--- src/rtl/clink_uart_intf.sv ---
// Camera Link serial/camera-control block: AXI4-Lite-style register slave driving
// a SerTC UART transmitter, a SerTFG UART receiver and the four CC lines.
module clink_uart_intf #(
  parameter int CLK_FREQ       = 100000000,
  parameter int BAUD           = 9600,
  parameter int AXI_ADDR_WIDTH = 6,
  parameter int AXI_DATA_WIDTH = 128
) (
  input  logic                      clk,
  input  logic                      reset,
  input  logic [AXI_ADDR_WIDTH-1:0] s_axi_awaddr,
  input  logic                      s_axi_awvalid,
  output logic                      s_axi_awready,
  input  logic [AXI_DATA_WIDTH-1:0] s_axi_wdata,
  input  logic                      s_axi_wvalid,
  output logic                      s_axi_wready,
  output logic [1:0]                s_axi_bresp,
  output logic                      s_axi_bvalid,
  input  logic                      s_axi_bready,
  input  logic [AXI_ADDR_WIDTH-1:0] s_axi_araddr,
  input  logic                      s_axi_arvalid,
  output logic                      s_axi_arready,
  output logic [AXI_DATA_WIDTH-1:0] s_axi_rdata,
  output logic [1:0]                s_axi_rresp,
  output logic                      s_axi_rvalid,
  input  logic                      s_axi_rready,
  output logic                      sertc,
  input  logic                      sertfg,
  output logic [3:0]                cc
);

  localparam int BAUD_DIV = CLK_FREQ / BAUD;
  localparam int CNT_W    = (BAUD_DIV > 2) ? $clog2(BAUD_DIV) : 1;
  localparam logic [CNT_W-1:0] BIT_LAST  = CNT_W'(BAUD_DIV - 1);
  localparam logic [CNT_W-1:0] HALF_LAST = CNT_W'(BAUD_DIV / 2 - 1);

  localparam logic [AXI_ADDR_WIDTH-1:0] ADDR_TX     = AXI_ADDR_WIDTH'('h00);
  localparam logic [AXI_ADDR_WIDTH-1:0] ADDR_RX     = AXI_ADDR_WIDTH'('h08);
  localparam logic [AXI_ADDR_WIDTH-1:0] ADDR_STATUS = AXI_ADDR_WIDTH'('h10);
  localparam logic [AXI_ADDR_WIDTH-1:0] ADDR_CC     = AXI_ADDR_WIDTH'('h18);

  localparam logic [1:0] RESP_OKAY   = 2'b00;
  localparam logic [1:0] RESP_SLVERR = 2'b10;

  typedef enum logic [1:0] {ST_IDLE, ST_START, ST_DATA, ST_STOP} uart_state_e;

  // Register-side state
  logic        awready_q, bvalid_q, arready_q, rvalid_q;
  logic [1:0]  bresp_q;
  logic [31:0] rdata_q, rd_mux;
  logic [3:0]  cc_q;
  logic [7:0]  rx_data_q;
  logic        rx_valid_q, frame_err_q, overrun_q;
  logic        wr_hs, rd_hs, tx_busy, tx_start;

  // TX state
  uart_state_e      tx_state_q, tx_state_d;
  logic [CNT_W-1:0] tx_cnt_q, tx_cnt_d;
  logic [2:0]       tx_bit_q, tx_bit_d;
  logic [7:0]       tx_shift_q, tx_shift_d;
  logic             sertc_q, sertc_d;

  // RX state
  uart_state_e      rx_state_q, rx_state_d;
  logic [CNT_W-1:0] rx_cnt_q, rx_cnt_d;
  logic [2:0]       rx_bit_q, rx_bit_d;
  logic [7:0]       rx_shift_q, rx_shift_d;
  logic [1:0]       sync_q;
  logic             rx_prev_q, rx_in, rx_done;

  logic unused_wdata;
  assign unused_wdata = ^s_axi_wdata[AXI_DATA_WIDTH-1:8];

  assign wr_hs    = awready_q & s_axi_awvalid & s_axi_wvalid;
  assign rd_hs    = arready_q & s_axi_arvalid;
  assign tx_busy  = (tx_state_q != ST_IDLE);
  assign tx_start = wr_hs && (s_axi_awaddr == ADDR_TX) && !tx_busy;
  assign rx_in    = sync_q[1];

  assign s_axi_awready = awready_q;
  assign s_axi_wready  = awready_q;
  assign s_axi_bvalid  = bvalid_q;
  assign s_axi_bresp   = bresp_q;
  assign s_axi_arready = arready_q;
  assign s_axi_rvalid  = rvalid_q;
  assign s_axi_rresp   = RESP_OKAY;
  assign s_axi_rdata   = AXI_DATA_WIDTH'(rdata_q);
  assign sertc         = sertc_q;
  assign cc            = cc_q;

  always_comb begin
    unique case (s_axi_araddr)
      ADDR_RX:     rd_mux = {23'd0, rx_valid_q, rx_data_q};
      ADDR_STATUS: rd_mux = {28'd0, overrun_q, frame_err_q, rx_valid_q, tx_busy};
      ADDR_CC:     rd_mux = {28'd0, cc_q};
      default:     rd_mux = 32'd0;
    endcase
  end

  // NOTE: every signal driven here gets a default first so no path leaves it unassigned (no latch).
  always_comb begin
    tx_state_d = tx_state_q;
    tx_cnt_d   = tx_cnt_q;
    tx_bit_d   = tx_bit_q;
    tx_shift_d = tx_shift_q;
    case (tx_state_q)
      ST_IDLE: if (tx_start) begin
        tx_state_d = ST_START;
        tx_cnt_d   = '0;
        tx_shift_d = s_axi_wdata[7:0];
      end
      ST_START: if (tx_cnt_q == BIT_LAST) begin
        tx_state_d = ST_DATA;
        tx_cnt_d   = '0;
        tx_bit_d   = 3'd0;
      end else tx_cnt_d = tx_cnt_q + 1'b1;
      ST_DATA: if (tx_cnt_q == BIT_LAST) begin
        tx_cnt_d   = '0;
        tx_shift_d = {1'b0, tx_shift_q[7:1]};
        if (tx_bit_q == 3'd7) tx_state_d = ST_STOP;
        else                  tx_bit_d   = tx_bit_q + 1'b1;
      end else tx_cnt_d = tx_cnt_q + 1'b1;
      ST_STOP: if (tx_cnt_q == BIT_LAST) begin
        tx_state_d = ST_IDLE;
        tx_cnt_d   = '0;
      end else tx_cnt_d = tx_cnt_q + 1'b1;
      default: tx_state_d = ST_IDLE;
    endcase
    // Line level is registered from the next state so SerTC never glitches on decode.
    case (tx_state_d)
      ST_START: sertc_d = 1'b0;
      ST_DATA:  sertc_d = tx_shift_d[0];
      default:  sertc_d = 1'b1;
    endcase
  end

  always_comb begin
    rx_state_d = rx_state_q;
    rx_cnt_d   = rx_cnt_q;
    rx_bit_d   = rx_bit_q;
    rx_shift_d = rx_shift_q;
    rx_done    = 1'b0;
    case (rx_state_q)
      ST_IDLE: if (rx_prev_q && !rx_in) begin
        rx_state_d = ST_START;
        rx_cnt_d   = '0;
      end
      // Half-bit recheck of the start bit rejects glitches and aligns sampling to bit centres.
      ST_START: if (rx_cnt_q == HALF_LAST) begin
        rx_state_d = rx_in ? ST_IDLE : ST_DATA;
        rx_cnt_d   = '0;
        rx_bit_d   = 3'd0;
      end else rx_cnt_d = rx_cnt_q + 1'b1;
      ST_DATA: if (rx_cnt_q == BIT_LAST) begin
        rx_cnt_d   = '0;
        rx_shift_d = {rx_in, rx_shift_q[7:1]};
        if (rx_bit_q == 3'd7) rx_state_d = ST_STOP;
        else                  rx_bit_d   = rx_bit_q + 1'b1;
      end else rx_cnt_d = rx_cnt_q + 1'b1;
      ST_STOP: if (rx_cnt_q == BIT_LAST) begin
        rx_state_d = ST_IDLE;
        rx_cnt_d   = '0;
        rx_done    = 1'b1;
      end else rx_cnt_d = rx_cnt_q + 1'b1;
      default: rx_state_d = ST_IDLE;
    endcase
  end

  // NOTE: non-blocking assignments; where a flag is both cleared and set below, the later set wins.
  always_ff @(posedge clk or posedge reset) begin
    if (reset) begin
      tx_state_q  <= ST_IDLE;
      tx_cnt_q    <= '0;
      tx_bit_q    <= 3'd0;
      tx_shift_q  <= 8'd0;
      sertc_q     <= 1'b1;
      rx_state_q  <= ST_IDLE;
      rx_cnt_q    <= '0;
      rx_bit_q    <= 3'd0;
      rx_shift_q  <= 8'd0;
      sync_q      <= 2'b11;
      rx_prev_q   <= 1'b1;
      awready_q   <= 1'b0;
      bvalid_q    <= 1'b0;
      bresp_q     <= RESP_OKAY;
      arready_q   <= 1'b0;
      rvalid_q    <= 1'b0;
      rdata_q     <= 32'd0;
      cc_q        <= 4'd0;
      rx_data_q   <= 8'd0;
      rx_valid_q  <= 1'b0;
      frame_err_q <= 1'b0;
      overrun_q   <= 1'b0;
    end else begin
      tx_state_q <= tx_state_d;
      tx_cnt_q   <= tx_cnt_d;
      tx_bit_q   <= tx_bit_d;
      tx_shift_q <= tx_shift_d;
      sertc_q    <= sertc_d;
      rx_state_q <= rx_state_d;
      rx_cnt_q   <= rx_cnt_d;
      rx_bit_q   <= rx_bit_d;
      rx_shift_q <= rx_shift_d;
      sync_q     <= {sync_q[0], sertfg};
      rx_prev_q  <= rx_in;

      awready_q <= s_axi_awvalid & s_axi_wvalid & ~bvalid_q & ~awready_q;
      if (wr_hs) begin
        bvalid_q <= 1'b1;
        bresp_q  <= ((s_axi_awaddr == ADDR_TX) && tx_busy) ? RESP_SLVERR : RESP_OKAY;
      end else if (s_axi_bready) begin
        bvalid_q <= 1'b0;
      end
      if (wr_hs && (s_axi_awaddr == ADDR_CC)) cc_q <= s_axi_wdata[3:0];

      arready_q <= s_axi_arvalid & ~rvalid_q & ~arready_q;
      if (rd_hs) begin
        rvalid_q <= 1'b1;
        rdata_q  <= rd_mux;
      end else if (s_axi_rready) begin
        rvalid_q <= 1'b0;
      end

      if (wr_hs && (s_axi_awaddr == ADDR_STATUS)) begin
        frame_err_q <= 1'b0;
        overrun_q   <= 1'b0;
      end
      if (rd_hs && (s_axi_araddr == ADDR_RX)) rx_valid_q <= 1'b0;
      if (rx_done) begin
        if (rx_in) begin
          rx_data_q  <= rx_shift_q;
          rx_valid_q <= 1'b1;
          if (rx_valid_q) overrun_q <= 1'b1;
        end else begin
          frame_err_q <= 1'b1;
        end
      end
    end
  end

endmodule

--- config.mk ---
export PLATFORM = asap7
export DESIGN_NAME = clink_uart_intf
export DESIGN_NICKNAME = d
export VERILOG_FILES = /design/src/rtl/clink_uart_intf.sv
export SDC_FILE = /design/constraint.sdc
export NUM_CORES = 1
export LEC_CHECK = 0
export ABC_CLOCK_PERIOD_IN_PS = 577
export BUFFER_PORTS_ARGS = -buffer_cell BUFx2_ASAP7_75t_R
export CAP_MARGIN = 20
export CORE_MARGIN = 1
export CORE_UTILIZATION = 30
export CORNER = TC
export CTS_CLUSTER_DIAMETER = 30
export CTS_CLUSTER_SIZE = 14
export DETAILED_ROUTE_END_ITERATION = 8
export GPL_ROUTABILITY_DRIVEN = 1
export PLACE_DENSITY = 0.61
export SETUP_SLACK_MARGIN = 50.0
export SYNTH_ARGS = -nofsm -noshare
export SYNTH_HDL_FRONTEND = slang
export SYNTH_SLANG_ARGS = --single-unit
--- constraint.sdc ---
# times in ps, capacitances in fF
create_clock -name clk -period 577 [get_ports clk]
set_input_delay 86.55 -clock clk [delete_from_list [all_inputs] [get_ports clk]]
set_output_delay 86.55 -clock clk [all_outputs]
set_load 1 [all_outputs]
* After elaboration in Yosys (flattened, before gate mapping)
Cells that the tools add are included.
** Word-level totals
- Register bits after elaboration :: 111
- Bits of input ports :: 148
- Output and inout port bits :: 142
- Word-level logic and storage cells :: 143
** Operators by class
- Equal/unequal tests :: 28
- Add/sub/neg operators :: 4
- Muxes and demuxes :: 50
- Reduce and logical (&&, ||, !) cells :: 26
- Bitwise gates (word level) :: 12
** Operator list (number)
- two-way mux 14 bit :: 5
- case mux 14 bit (3 select lines) :: 1
- adder 14 x 1 -> 14 bit, second input constant :: 2
- == test 14 bit, second input constant :: 2
- case mux 14 bit (2 select lines) :: 1
- case mux 9 bit (3 select lines) :: 1
- == test 6 x 5 -> 1 bit, second input constant :: 4
- two-way mux 2 bit :: 12
- != test 2 bit, second input constant :: 10
- two-way mux 3 bit :: 6
- two-way mux 1 bit :: 16
- two-way mux 8 bit :: 2
- case mux 2 bit (4 select lines) :: 2
- case mux 8 bit (2 select lines) :: 1
- == test 14 x 13 -> 1 bit, second input constant :: 1
- case mux 3 bit (2 select lines) :: 2
- nonzero test 2 bit :: 6
- == test 2 bit, second input constant :: 5
- AND 1 bit :: 8
- AND reduction 4 bit :: 2
- logical AND 1 bit :: 7
- adder 3 x 1 -> 3 bit, second input constant :: 2
- == test 2 x 1 -> 1 bit, second input constant :: 3
- == test 3 bit, second input constant :: 2
- 11 further kinds :: 17

* Logic depth before layout (Yosys ltp)
- Depth after elaboration :: 8
- Depth in mapped cells :: 8
- Depth with buffers taken out :: 6

* Worst setup path before layout
No wires, ideal clock.
- Path type :: input -> register
- From :: in s_axi_awaddr[5]
- To :: reg tx_cnt_q[13]
- Arrival time :: 313.1 ps
- Stages on the path :: 7
- Path buffers :: 1
- Library setup time :: 18.5 ps
- Setup slack :: 245.4 ps
- Data required time :: 558.5 ps
- Cell sequence :: OR4x1 > OR3x1 > OA21x2 > BUFx3 > OR4x1 > XNOR2x2 > AND2x4
** On the way
- Longest elaborated chain between the ends :: 4
** Ends and longest elaborated chain
- start, declared :: line 11 : input logic [AXI_ADDR_WIDTH-1:0] s_axi_awaddr,
- logical NOT 6 bit :: line 77 : assign tx_start = wr_hs && (s_axi_awaddr == ADDR_TX) && !tx_busy;
- logical AND 1 bit (2 in series) :: line 77
- != test 2 bit (no line)
- end signal, assigned :: line 196 : tx_cnt_q <= tx_cnt_d;
- end, declared :: line 58 : logic [CNT_W-1:0] tx_cnt_q, tx_cnt_d;
No other way between the ends.
A chain may end at the register's enable or synchronous reset.

* Worst setup path in the final report
- From :: reg tx_state_q[1]
- To :: reg tx_cnt_q[10]
** On the way
- Longest elaborated chain between the ends :: 4
- Elaborated cells on any way between the ends :: 10
- Those cells by class :: eq/ne (4); mux (1); reduce/logical (5)
** Ends and longest elaborated chain
- start, declared :: line 57 : uart_state_e tx_state_q, tx_state_d;
- start signal, assigned :: line 195 : tx_state_q <= tx_state_d;
- parallel branches: the longest is 4 deep, another holds case mux 14 bit (2 select lines)
Parallel ways; which one is timed is not known.

==> summary.txt <==
Outcome
  • Status: finished clean

Clock network
  • Clock buffer depth: 2
  • CTS tree: built
  • CTS Hold Buffers Added: 0
  • Clock root buffer: BUFx4
  • Clock Latency Late Sink: 66 ps
  • Number of clock sinks: 87
  • CTS Buf Count: 9
  • H-tree depth: 3
  • Post-cts sizing count: 0
  • Postcts setup bufs: 0
  • CTS clk-pin slew, worst paths: around 27 ps

Worst setup path
  • CP delay by family, top: simple AND/OR/NAND/NOR gates
  • Worst R2R Start: tx_state_q[1]
  • Setup crit end kind: register
  • R2R setup slack: ~240 ps
  • Critical path type: reg -> reg
  • CP Launch Type: register
  • Data required, critical path: 637 ps
  • Slowest cell on the critical path: DFFASRHQNx1
  • Reg2Reg Depth: 6
  • Worst-path cell chain: AND2x2 -> OR5x1 -> OR3x2 -> OR3x1 -> NAND3x1 -> OAI21x1
  • Worst path buffer plus inverter count: 0
  • CP Max Fanout: 8
  • FF-to-FF End: tx_cnt_q[10]
  • Worst stage delay on the critical path: 92 ps
  • Critical path arrival: 396 ps

Floorplanning
  • Die outline width: 17.8 um
  • Core Region: 247 um2
  • # rows: 58
  • DIE HEIGHT: 17.8 um
  • I/O pin count: 290
  • DIE AREA: 317 um2
  • Initial Utilization: 30.4%

Pwr
  • P_int: between 0.2 and 0.25 mW
  • Leak pwr: 56.7 nW
  • Switching share of power: between 30% and 40%
  • Max IR drop VDD: 1.54 mV
  • Combinational power share: 17.8%
  • Clock Power Share: 37.2%
  • Total chip power: around 0.32 mW
  • PwrDens: 3850 mW/mm2
  • P_sw: ~0.11 mW
  • Reg power frac: 45.0%

Synthesis
  • Count of different cell masters after synthesis: 41
  • Synthesized cell area: 75.0 um2
  • Yosys warns: 1
  • Syn_area_per_cell: 0.134 um2
  • Cells after synthesis: 559
  • Register area share after synthesis: ~44%
  • Seq cells post-synth: 87

Global route
  • GRT Resource Usage Total: between 4 and 5%
  • First-pass GRT wire length: slightly above 2 mm
  • Vias in the first global route: 4438
  • Pin count of the biggest net entering global routing: 57
  • GRT Residual Overflow: 0

Route
  • Post-route DRC: 0
  • Number of nets with antenna violations after routing: 0
  • Wire length per cell: 1.62 um
  • Via density: 5.79
  • 1st-iter DRT viols: 87
  • Drt total wl: 1.31 mm
  • Detailed Routing Iterations Pass 1: 4
  • Detailed-route via count: between 4k and 5k

STA
  • Hold Violations, Final: 0
  • # setup viols final: 0
  • RSZ-0062 raised after global routing: false
  • Setup_tns: 0 ps
  • Max Clk Rate: 2.98 GHz
  • Worst hold slack: 18.0 ps
  • Slew @ Worst Pin: roughly 230 ps
  • Max-slew violations: 0
  • Clock Skew: about 4.5 ps
  • Period utilization: around three fifths
  • Rel. slew slack: 28.8%
  • Final min period: 336 ps

Final layout
  • Final nets: between 800 and 900
  • Filler cell count: roughly 1.3k
  • Area Overhead vs Synth: 10.1%
  • Layout cell share with drive strength beyond 1: a little over a fifth
  • Storage cell area: around 33 um2
  • Multi-input logic area: 28.7 um2
  • Antenna diodes: 0

Hold path
  • Hold path depth: 1
  • Startpoint of the worst hold path: sertfg
  • Worst Hold End: sync_q[0]
  • HP Class: in -> reg

Placement
  • Routability-driven placement congestion ratio: around 0.52
  • Port Buf Inserts: 47
  • HPWL reported at the end of detailed placement: ~1.0 mm

Run
  • Max-cap violations: 0
## power by group through the flow
stage / sequential (mW) / combinational, mW / clock (mW)
final: 0.143 / 0.0566 / 0.118
after global routing: 0.144 / 0.0613 / 0.126
after CTS: 0.143 / 0.0565 / 0.121
after detailed placement: 0.147 / 0.0563 / 0
after global placement: 0.147 / 0.0560 / 0
after floorplan: 0.144 / 0.0635 / 0
## worst max path at each step
stage / from / end / slack (ps) / cells past startpoint
4_1_cts: tx_state_q[1] / tx_cnt_q[10] / 243 / 6
3_3_place_gp: s_axi_awaddr[5] / tx_cnt_q[5] / 210 / 7
5_1_grt: tx_state_q[1] / tx_cnt_q[10] / 236 / 6
6_report: tx_state_q[1] / tx_cnt_q[10] / 241 / 6
2_1_floorplan: reset / rx_prev_q / 153 / 1
3_5_place_dp: s_axi_awaddr[5] / tx_cnt_q[5] / 210 / 7
## registers in the layout (all words and copies together), names as in the netlist, 2 cells and up
signal	count
rx_cnt_q	14
tx_cnt_q	14
rdata_q	9
rx_data_q	8
rx_shift_q	8
tx_shift_q	8
cc	4
rx_bit_q	3
tx_bit_q	3
rx_state_q	2
sync_q	2
tx_state_q	2
## per-stage QoR
stage / util [%] / cell area, um2 / cells / worst slack, ps
after floorplan: - / 84.0 / 766 / 153
after global placement: 32.6 / 80.6 / 792 / 210
after detailed placement: 32.6 / 80.6 / 792 / 210
after CTS: 33.4 / 82.5 / 808 / 243
after global routing: 33.4 / 82.5 / 808 / 236
final: 33.4 / 82.5 / 808 / 241
## cell type report
type,instances,share of cell area [%]
clock buffers,13,2.03
clock inverters,3,0.318
inverters,65,3.50
multi-input cells,267,34.8
flip-flops and latches,87,40.0
well taps,116,4.10
tie cells,209,11.1
repair buffers,48,4.26
## synth_stat cells, drive strengths merged
library cell	instances	area, um2
AND2	32	2.86
AND3	16	1.40
AND4	4	0.423
AND5	10	1.52
AO21	11	0.962
AO211	1	0.233
AO32	1	0.117
AOI21	22	2.57
AOI211	3	0.525
AOI22	7	1.02
BUF	138	10.4
DFFASRHQN	87	33.0
INV	65	2.86
NAND2	21	1.84
NAND3	3	0.481
NOR2	8	0.758
NOR3	3	0.612
OA21	15	1.53
OA211	10	1.17
OA22	4	0.583
OAI21	29	3.38
OAI22	2	0.292
OR2	12	1.05
OR3	34	2.99
OR4	10	1.02
OR5	2	0.233
TIEHI	1	0.0437
TIELO	1	0.0437
XNOR2	4	0.656
XOR2	3	0.481
## layout by cell type (no fill, tap or decap), drive strengths merged
master and instances:
OA21 15, OR4 10, OAI21 29, NOR2 8
BUF 61, TIEHI 87, OR5 2, XOR2 3
NOR3 3, AO21 11, DFFASRHQN 87, OA22 4
OR3 34, AO211 1, AOI21 22, AND2 32
TIELO 122, XNOR2 4, AOI22 7, AO32 1
INV 68, OAI22 2, OA211 10, NAND3 3
AND3 16, AOI211 3, OR2 12, AND5 10
AND4 4, NAND2 21
## cell families after synthesis
group,Yosys count,share of synthesized area [%]
AND/OR/NAND/NOR,155,20.2
flip-flops,87,44.0
XOR/XNOR,7,1.52
buffers and inverters,203,17.6
other,2,0.117
AO/OA/AOI/OAI,105,16.5
## layer usage
metal	global-route usage, %	wire (um)	vias up
M7	0	0	-
M6	0	0	0
M5	2.64	82	0
M4	1.83	109	114
M3	9.14	607	261
M2	10.9	509	2532
M1	-	-	1774
Note: power is estimated with default switching activity, not from simulation.
